--- src/rtl/mmcm_rst_pkg.sv ---
`default_nettype none
// +--------------------------------------------------------------------------+
// | mmcm_rst_pkg: state encodings and sizing helpers for the MMCM supervisor |
// | Revision: 1.0                                                            |
// +--------------------------------------------------------------------------+
package mmcm_rst_pkg;

  localparam int STATE_W = 3;

  typedef enum logic [STATE_W-1:0] {
    ST_RST_PULSE = 3'd0,
    ST_WAIT_LOCK = 3'd1,
    ST_STABLE    = 3'd2,
    ST_RUN       = 3'd3,
    ST_FAIL      = 3'd4
  } state_e;

  // Counter width able to hold n-1, never narrower than one bit.
  function automatic int cnt_w(input int n);
    return (n > 1) ? $clog2(n) : 1;
  endfunction

endpackage
`default_nettype wire

--- src/rtl/sync_2ff.sv ---
`default_nettype none
// +--------------------------------------------------------------------------+
// | sync_2ff: single-bit two-flop synchronizer, async active-low clear to 0  |
// | Revision: 1.0                                                            |
// +--------------------------------------------------------------------------+
module sync_2ff (
  input  logic clk,
  input  logic rst_n,
  input  logic d,
  output logic q
);

  logic meta_d, meta_q;
  logic sync_d, sync_q;

  always_comb begin
    meta_d = d;
    sync_d = meta_q;
  end

  always_ff @(posedge clk or negedge rst_n) begin
    if (!rst_n) begin
      meta_q <= 1'b0;
      sync_q <= 1'b0;
    end else begin
      meta_q <= meta_d;
      sync_q <= sync_d;
    end
  end

  assign q = sync_q;

endmodule
`default_nettype wire

--- src/rtl/mmcm_reset_ctrl.sv ---
`default_nettype none
// +--------------------------------------------------------------------------+
// | mmcm_reset_ctrl: MMCM reset pulse, lock qualification, retry/fail status |
// | Revision: 1.0                                                            |
// +--------------------------------------------------------------------------+
module mmcm_reset_ctrl
  import mmcm_rst_pkg::*;
#(
  parameter int RST_PULSE_CYC    = 16,
  parameter int LOCK_STABLE_CYC  = 256,
  parameter int LOCK_TIMEOUT_CYC = 65535,
  parameter int MAX_RETRIES      = 7
) (
  input  logic               clk,
  input  logic               reset_n,
  input  logic               soft_rst,
  input  logic               mmcm_locked,
  output logic               mmcm_rst,
  output logic               clk_ready,
  output logic               fail,
  output logic [3:0]         retry_cnt,
  output logic [7:0]         loss_cnt,
  output logic [STATE_W-1:0] state
);

  localparam int PULSE_W  = cnt_w(RST_PULSE_CYC);
  localparam int STABLE_W = cnt_w(LOCK_STABLE_CYC);
  localparam int TMO_W    = cnt_w(LOCK_TIMEOUT_CYC);

  localparam logic [PULSE_W-1:0]  PULSE_LAST  = PULSE_W'(RST_PULSE_CYC - 1);
  localparam logic [STABLE_W-1:0] STABLE_LAST = STABLE_W'(LOCK_STABLE_CYC - 1);
  localparam logic [TMO_W-1:0]    TMO_LAST    = TMO_W'(LOCK_TIMEOUT_CYC - 1);
  localparam logic [3:0]          RETRY_MAX   = 4'(MAX_RETRIES);

  logic lock_s;

  state_e              state_d, state_q;
  logic [PULSE_W-1:0]  pulse_cnt_d, pulse_cnt_q;
  logic [STABLE_W-1:0] stable_cnt_d, stable_cnt_q;
  logic [TMO_W-1:0]    tmo_cnt_d, tmo_cnt_q;
  logic [3:0]          retry_cnt_d, retry_cnt_q;
  logic [7:0]          loss_cnt_d, loss_cnt_q;
  logic                mmcm_rst_d, mmcm_rst_q;
  logic                clk_ready_d, clk_ready_q;
  logic                fail_d, fail_q;
  logic                tmo_fire;

  sync_2ff u_lock_sync (
    .clk   (clk),
    .rst_n (reset_n),
    .d     (mmcm_locked),
    .q     (lock_s)
  );

  always_comb begin
    state_d      = state_q;
    pulse_cnt_d  = pulse_cnt_q;
    stable_cnt_d = stable_cnt_q;
    tmo_cnt_d    = tmo_cnt_q;
    retry_cnt_d  = retry_cnt_q;
    loss_cnt_d   = loss_cnt_q;
    mmcm_rst_d   = mmcm_rst_q;
    clk_ready_d  = clk_ready_q;
    fail_d       = fail_q;
    tmo_fire     = 1'b0;

    if (soft_rst) begin
      state_d      = ST_RST_PULSE;
      pulse_cnt_d  = '0;
      stable_cnt_d = '0;
      tmo_cnt_d    = '0;
      retry_cnt_d  = '0;
      mmcm_rst_d   = 1'b1;
      clk_ready_d  = 1'b0;
      fail_d       = 1'b0;
    end else begin
      case (state_q)
        ST_RST_PULSE: begin
          mmcm_rst_d   = 1'b1;
          clk_ready_d  = 1'b0;
          stable_cnt_d = '0;
          tmo_cnt_d    = '0;
          if (pulse_cnt_q == PULSE_LAST) begin
            state_d     = ST_WAIT_LOCK;
            pulse_cnt_d = '0;
            mmcm_rst_d  = 1'b0;
          end else begin
            pulse_cnt_d = pulse_cnt_q + 1'b1;
          end
        end

        ST_WAIT_LOCK: begin
          tmo_cnt_d = tmo_cnt_q + 1'b1;
          if (tmo_cnt_q == TMO_LAST) begin
            tmo_fire = 1'b1;
          end else if (lock_s) begin
            // The first synchronized-high cycle already counts toward stability.
            state_d      = ST_STABLE;
            stable_cnt_d = STABLE_W'(1);
          end
        end

        ST_STABLE: begin
          tmo_cnt_d = tmo_cnt_q + 1'b1;
          if (lock_s && (stable_cnt_q == STABLE_LAST)) begin
            state_d      = ST_RUN;
            clk_ready_d  = 1'b1;
            stable_cnt_d = '0;
            tmo_cnt_d    = '0;
          end else if (tmo_cnt_q == TMO_LAST) begin
            tmo_fire = 1'b1;
          end else if (lock_s) begin
            stable_cnt_d = stable_cnt_q + 1'b1;
          end else begin
            state_d      = ST_WAIT_LOCK;
            stable_cnt_d = '0;
          end
        end

        ST_RUN: begin
          if (!lock_s) begin
            state_d     = ST_RST_PULSE;
            pulse_cnt_d = '0;
            mmcm_rst_d  = 1'b1;
            clk_ready_d = 1'b0;
            retry_cnt_d = '0;
            if (loss_cnt_q != 8'hFF) loss_cnt_d = loss_cnt_q + 1'b1;
          end
        end

        ST_FAIL: begin
          mmcm_rst_d  = 1'b1;
          clk_ready_d = 1'b0;
          fail_d      = 1'b1;
        end

        default: begin
          state_d     = ST_RST_PULSE;
          pulse_cnt_d = '0;
          mmcm_rst_d  = 1'b1;
          clk_ready_d = 1'b0;
        end
      endcase

      if (tmo_fire) begin
        tmo_cnt_d    = '0;
        stable_cnt_d = '0;
        pulse_cnt_d  = '0;
        mmcm_rst_d   = 1'b1;
        if (retry_cnt_q < RETRY_MAX) begin
          state_d     = ST_RST_PULSE;
          retry_cnt_d = retry_cnt_q + 1'b1;
        end else begin
          state_d = ST_FAIL;
          fail_d  = 1'b1;
        end
      end
    end
  end

  always_ff @(posedge clk or negedge reset_n) begin
    if (!reset_n) begin
      state_q      <= ST_RST_PULSE;
      pulse_cnt_q  <= '0;
      stable_cnt_q <= '0;
      tmo_cnt_q    <= '0;
      retry_cnt_q  <= '0;
      loss_cnt_q   <= '0;
      mmcm_rst_q   <= 1'b1;
      clk_ready_q  <= 1'b0;
      fail_q       <= 1'b0;
    end else begin
      state_q      <= state_d;
      pulse_cnt_q  <= pulse_cnt_d;
      stable_cnt_q <= stable_cnt_d;
      tmo_cnt_q    <= tmo_cnt_d;
      retry_cnt_q  <= retry_cnt_d;
      loss_cnt_q   <= loss_cnt_d;
      mmcm_rst_q   <= mmcm_rst_d;
      clk_ready_q  <= clk_ready_d;
      fail_q       <= fail_d;
    end
  end

  assign mmcm_rst  = mmcm_rst_q;
  assign clk_ready = clk_ready_q;
  assign fail      = fail_q;
  assign retry_cnt = retry_cnt_q;
  assign loss_cnt  = loss_cnt_q;
  assign state     = state_q;

endmodule
`default_nettype wire

--- config.mk ---
export PLATFORM = asap7
export DESIGN_NAME = mmcm_reset_ctrl
export DESIGN_NICKNAME = d
export VERILOG_FILES = /design/src/rtl/mmcm_rst_pkg.sv /design/src/rtl/sync_2ff.sv /design/src/rtl/mmcm_reset_ctrl.sv
export SDC_FILE = /design/constraint.sdc
export NUM_CORES = 1
export LEC_CHECK = 0
export BUFFER_PORTS_ARGS = -buffer_cell BUFx2_ASAP7_75t_R
export CORE_MARGIN = 1.2
export CORE_UTILIZATION = 44
export CORNER = BC
export CTS_BUF_LIST = BUFx2_ASAP7_75t_R
export CTS_CLUSTER_DIAMETER = 25
export DETAILED_ROUTE_END_ITERATION = 10
export PLACE_DENSITY = 0.62
export SYNTH_ARGS = -nofsm -noshare
export SYNTH_HDL_FRONTEND = slang
export SYNTH_SLANG_ARGS = --single-unit
export TNS_END_PERCENT = 10
--- constraint.sdc ---
# times in ps, capacitances in fF
create_clock -name clk -period 646 [get_ports clk]
set_clock_uncertainty 20 [all_clocks]
set_input_delay 129.2 -clock clk [delete_from_list [all_inputs] [get_ports clk]]
set_output_delay 129.2 -clock clk [all_outputs]
set_load 1 [all_outputs]
==> results of run 1 <==
cell type report:
cell class              instances  area (sq um)
clock buffers                   5        0.3645
clock inverters                 3        0.4666
fillers                       521         44.60
inverters                      39         1.706
multi-input cells             195         21.36
flip-flops and latches         48         18.20
well taps                      70         2.041
tie cells                      48         2.100
repair buffers                 21         1.531
worst paths after layout:
check                                             start                         end
max in group asynchronous                       reset_n        mmcm_rst$_DFFE_PN1P_
max reg2reg                        state[1]$_DFFE_PN0P_   tmo_cnt_q[11]$_DFFE_PN0P_
max                                state[1]$_DFFE_PN0P_                    state[1]
min                        u_lock_sync.meta_q$_DFF_PN0_     u_lock_sync.q$_DFF_PN0_
min reg2reg                u_lock_sync.meta_q$_DFF_PN0_     u_lock_sync.q$_DFF_PN0_
min in group asynchronous                       reset_n  pulse_cnt_q[1]$_DFFE_PN0P_
power by group:
| group | total [mW] | internal (mW) | switching, mW |
|---|---|---|---|
| Combinational | 0.138 | 0.0655 | 0.0723 |
| Clock | 0.0535 | 0.0142 | 0.0393 |
| Sequential | 0.133 | 0.102 | 0.0316 |
worst reg2reg max path, stage by stage (launching register included):
cell and delay [ps]:
DFFASRHQNx1 81, OAI21x1 36, OA22x2 33, AOI21x1 30
OA21x2 35, AND3x1 25
sequential cells by signal, indices dropped and copies added, names as in the netlist:
register            cells
pulse_cnt_q             4
clk_ready               1
fail                    1
loss_cnt                8
tmo_cnt_q              16
retry_cnt               4
u_lock_sync.meta_q      1
u_lock_sync.q           1
stable_cnt_q            8
state                   3
mmcm_rst                1
routing by layer:
metal | wire length (microns) | part of all wire, % | GRT usage (%) | up-vias
M7 | 0 | 0 | 0 | -
M6 | 0 | 0 | 0 | 0
M5 | 13 | 1.8 | 1.344 | 0
M4 | 50 | 6.8 | 1.676 | 16
M3 | 364 | 50 | 11.69 | 108
M2 | 305 | 42 | 14.84 | 1688
M1 | - | - | - | 1125
logic make-up after synthesis:
| group | after synthesis | synth area share (%) |
|---|---|---|
| other | 1 | 0.1027 |
| DFF | 48 | 42.71 |
| xor gates and xnor gates | 9 | 3.388 |
| buffers and inverters | 54 | 7.050 |
| and+or+nand+nor | 117 | 26.93 |
| AOI/OAI and AO/OA | 69 | 19.82 |
synth_stat cells:
cell,n,area share (%)
AND4x2,1,0.27
AOI22x1,2,0.68
OR2x4,1,0.27
BUFx3,4,0.82
AOI211x1,1,0.41
AND2x2,15,3.1
AOI221x1,1,0.48
OAI21x1,10,2.7
AO211x2,2,1.1
AND4x1,7,1.7
AO21x1,16,3.3
BUFx6f,2,0.68
NAND3x1,1,0.38
INVx1,39,4.0
TIEHIx1,1,0.10
OA21x2,12,2.9
OA211x2,5,1.4
DFFASRHQNx1,48,43
AO32x1,4,1.1
OR2x2,7,1.4
NOR2x1,8,1.6
OA31x2,3,1.5
AND3x1,15,3.1
OR4x1,12,2.9
AO22x1,1,0.31
AOI21x1,7,1.9
XOR2x2,2,0.75
NOR3x1,5,1.9
OR3x1,18,3.7
XNOR2x2,7,2.6
OA22x2,1,0.34
OR5x1,6,1.6
AO221x2,3,1.1
OA221x2,1,0.55
AND5x1,4,1.1
NAND2x1,13,2.7
BUFx2,9,1.5
OR3x4,4,1.2
metrics by stage:
step / hold WS (ps) / worst slack, ps / total power, mW / utilization, % / cell area [sq um]
floorplan: 10.83 / 325.7 / 0.2570 / - / 44.66
global placement: 11.58 / 315.1 / 0.2728 / 50.81 / 46.93
detailed placement: 11.68 / 313.1 / 0.2737 / 50.81 / 46.93
CTS: 12.18 / 324.5 / 0.3264 / 51.71 / 47.76
global route: 12.80 / 317.3 / 0.3388 / 51.71 / 47.76
finish: 11.54 / 326.1 / 0.3247 / 51.71 / 47.76
==> flow_summary.ini, run 1 <==
[routing]
routed_via_density = 6.846
drt-initial-drc-count = 124
drcViolationCount = 0
routedWlPerCell_microns = 1.709
drt_pass1_iterations = 4
vias = 2937
wl_microns = 733
antenna_left = 0

[placed_design]
hpwl_microns = 535.7
port_buffers = 21
gp_congestion = 0.5475
place_inst = 421

[worst_setup_path]
critical_path_class = reg -> out
critical_path.cell_chain = INVx1 -> BUFx2
worst-path-stages = 2
cp_slowest_cell = DFFASRHQNx1
critPathMaxFanout = 14
crit_buf_inv = 2
worstPathRequired_ps = 497
worstRegToRegCells = 5
arrival_ps = 171
rrSetupSlack_ps = 373
end_kind = primary output
startpoint_type = flip-flop
critical-path-max-stage-delay_ps = 80
cp_top_family = flip-flops

[power]
ir_drop_v = 0.002357
cellPowerDensity_nw_per_um2 = 6798
p_leak_nw = 22.43

[synth]
yosysSeqAreaShare_pct = 42.71
netlist_instances = 298
synthDistinctLibCells = 38
ys_ff_latch = 48
synth_area_per_cell_sq_um = 0.1430
synth-warning-count = 1
syn_area_sq_um = 42.60

[cts]
cts-htree-levels = 2
cts_tree = built
cts.path.max_buffers = 2
cts_setup_buffers = 0
holdBufCountCts = 0
clock_latency_ps = 43
clock-sinks = 48
cts_resized = 0
clkTransAtPathRegs_ps = 36
root_buffer = BUFx2
cts-buffers-inserted = 5

[timing]
worst_pin_slew_ps = 157.0
finalCriticalPeriod_ps = 319.9
rsz0062_at_grt = no
fmax_mhz = 3126
relSlewSlack_pct = 50.92
hold_viol = 0
tns_ps = 0
setup_viol = 0
drv_slew = 0
min_period_over_period_pct = 49.51

[global_routing]
grtUsageTotal_pct = 6.052
grt_max_degree = 49
grt_pass1_wl_microns = 1216
gr-total-overflow = 0
grt_pass1_vias = 2678

[layout]
area_growth_pct = 12.11
final_layout_size_suffix_gt1_share_pct = 25.91
instances_no_fill = 429
fin_nets = 362
diodes = 0
most-common-layout-cells = 48 x DFFASRHQNx1, 48 x TIEHIx1, 39 x INVx1

[min_path]
hold_depth = 1
min_path_type = reg -> reg

[floorplanning]
die_area_sq_um = 149.8
die_h_microns = 12.24
ios = 22
initial_core_util_pct = 46.13
fp.dieW_microns = 12.24
core-area_sq_um = 92.36
rows = 35

[run_status]
status = completed

[job]
maxCapViolCount = 0
No activity file was read; power rests on OpenSTA's default activity.
==> run 2, diff against run 1 <==
--- a/config.mk
+++ b/config.mk
@@ -12,7 +12,7 @@
 export CTS_BUF_LIST = BUFx2_ASAP7_75t_R
 export CTS_CLUSTER_DIAMETER = 25
 export DETAILED_ROUTE_END_ITERATION = 10
-export PLACE_DENSITY = 0.62
+export PLACE_DENSITY = 0.64
 export SYNTH_ARGS = -nofsm -noshare
 export SYNTH_HDL_FRONTEND = slang
 export SYNTH_SLANG_ARGS = --single-unit
==> constraint.sdc (replaced) <==
# times in ps, capacitances in fF
create_clock -name clk -period 275 [get_ports clk]
set_clock_uncertainty 20 [all_clocks]
set_input_delay 55 -clock clk [delete_from_list [all_inputs] [get_ports clk]]
set_output_delay 55 -clock clk [all_outputs]
set_load 1 [all_outputs]
==> flow_summary.ini, run 2 (synthesis results as in run 1) <==
[timing]
finalCriticalPeriod_ps = 256.9
relSlewSlack_pct = 65.05
setup_viol = 0
drv_slew = 0
tns_ps = 0
worst_pin_slew_ps = 111.8
rsz0062_at_grt = no
fmax_mhz = 3892
min_period_over_period_pct = 93.43
hold_viol = 0

[cts]
clock_latency_ps = 41
cts_resized = 0
cts-htree-levels = 2
root_buffer = BUFx2
clkTransAtPathRegs_ps = 31
cts-buffers-inserted = 5
cts_tree = built
cts.path.max_buffers = 2
clock-sinks = 48

[layout]
largest_reg_flops = 16
final_layout_size_suffix_gt1_share_pct = 29.44
diodes = 0
area_growth_pct = 15.13
fin_nets = 380
most-common-layout-cells = 48 x DFFASRHQNx1, 48 x TIEHIx1, 39 x INVx1
top_register = tmo_cnt_q

[worst_setup_path]
critical_path.most_common_cell = OR4x1
cp_slowest_cell = DFFASRHQNx1
startpoint_type = flip-flop
r2r-end = retry_cnt[2]$_DFF_PN0_
crit_buf_inv = 0
end_kind = flip-flop
worstRegToRegCells = 5
critical-path-max-stage-delay_ps = 56
arrival_ps = 265
regToRegStartpoint = tmo_cnt_q[12]$_DFFE_PN0P_
worstPathRequired_ps = 283
critPathMaxFanout = 9
rrSetupSlack_ps = 18
critical_path.cell_chain = OR4x1 -> OR5x1 -> AO211x2 -> OR4x1 -> AOI211x1
critical_path_class = reg -> reg
cp_top_family = simple AND/OR/NAND/NOR gates

[global_routing]
grt_pass1_wl_microns = 1284
gr-total-overflow = 0
grt_max_degree = 32
grt_pass1_vias = 2772
grtUsageTotal_pct = 6.432

[routing]
vias = 2990
antenna_left = 0
drcViolationCount = 0
routed_via_density = 6.689
top_layer_used = M5
drt_pass1_iterations = 3
routedWlPerCell_microns = 1.705
dr_wl_m4_microns = 40
drt-initial-drc-count = 115
m3_wirelength_microns = 376
wl_m2_microns = 325
wl_microns = 762

[min_path]
min_path_type = in -> async

[floorplanning]
core-area_sq_um = 92.36
fp.dieW_microns = 12.24
rows = 35
die_h_microns = 12.24
die_area_sq_um = 149.8
ios = 22
initial_core_util_pct = 46.13

[power]
ir_drop_v = 0.004887
fin_total_pwr_mw = 0.7769
p_leak_nw = 24.40
cellPowerDensity_nw_per_um2 = 15840

[placed_design]
gp_congestion = 0.5349
port_buffers = 21
hpwl_microns = 572.2

[job]
maxCapViolCount = 0

[run_status]
status = completed
==> run 2: where the power goes <==
group          leakage [nW]  internal [mW]  switching [mW]
clock network         0.337         0.0353          0.0822
registers              5.09          0.239          0.0552
logic                  19.0          0.171           0.194
total                  24.4          0.445           0.332
==> run 2: repair_timing <==
action / 4_1_cts / 5_1_grt
setup endpoints to repair: 0 / 0
hold buffers: 1 / 1
endpoints found under the hold margin: 1 / 1
setup buffers: 0 / 0
==> run 2: area by class of cell <==
class,count,area [sq um]
sequential,48,18.20
clock inverter,1,0.05832
inverter,39,1.706
fill,531,43.32
tie,48,2.100
timing repair buffer,39,3.076
clock buffer,7,0.5103
tap,70,2.041
multi-input combinational,195,21.36
==> run 2: how the worst max path moves through the flow <==
stage                         startpoint                        end  slack [ps]  cells past startpoint
3_3_place_gp    tmo_cnt_q[2]$_DFFE_PN0P_  tmo_cnt_q[12]$_DFFE_PN0P_          26                      5
2_1_floorplan                   soft_rst  tmo_cnt_q[12]$_DFFE_PN0P_          29                      7
6_report       tmo_cnt_q[12]$_DFFE_PN0P_     retry_cnt[2]$_DFF_PN0_          18                      5
4_1_cts         tmo_cnt_q[2]$_DFFE_PN0P_     retry_cnt[2]$_DFF_PN0_          20                      5
3_5_place_dp    tmo_cnt_q[2]$_DFFE_PN0P_  tmo_cnt_q[12]$_DFFE_PN0P_          23                      5
5_1_grt         tmo_cnt_q[6]$_DFFE_PN0P_     retry_cnt[2]$_DFF_PN0_          10                      5
==> run 2: metrics by stage <==
stage                     utilization, %  hold WS (ps)  cells  cell area [sq um]  worst slack (ps)
after detailed placement           52.33         12.75    437              48.33             23.30
after CTS                          53.02        0.9012    446              48.97             19.56
after global routing               53.10         1.481    447              49.05             10.13
final                              53.10         1.406    447              49.05             18.08
after global placement             52.33         11.58    437              48.33             25.97
after floorplan                        -         9.208    345              44.66             28.94
==> run 2: routing by layer <==
layer | GRT usage (%) | vias up
M3 | 12.66 | 103
M5 | 1.700 | 0
M4 | 1.650 | 18
M6 | 0 | 0
M2 | 15.37 | 1708
M7 | 0 | -
M1 | - | 1161
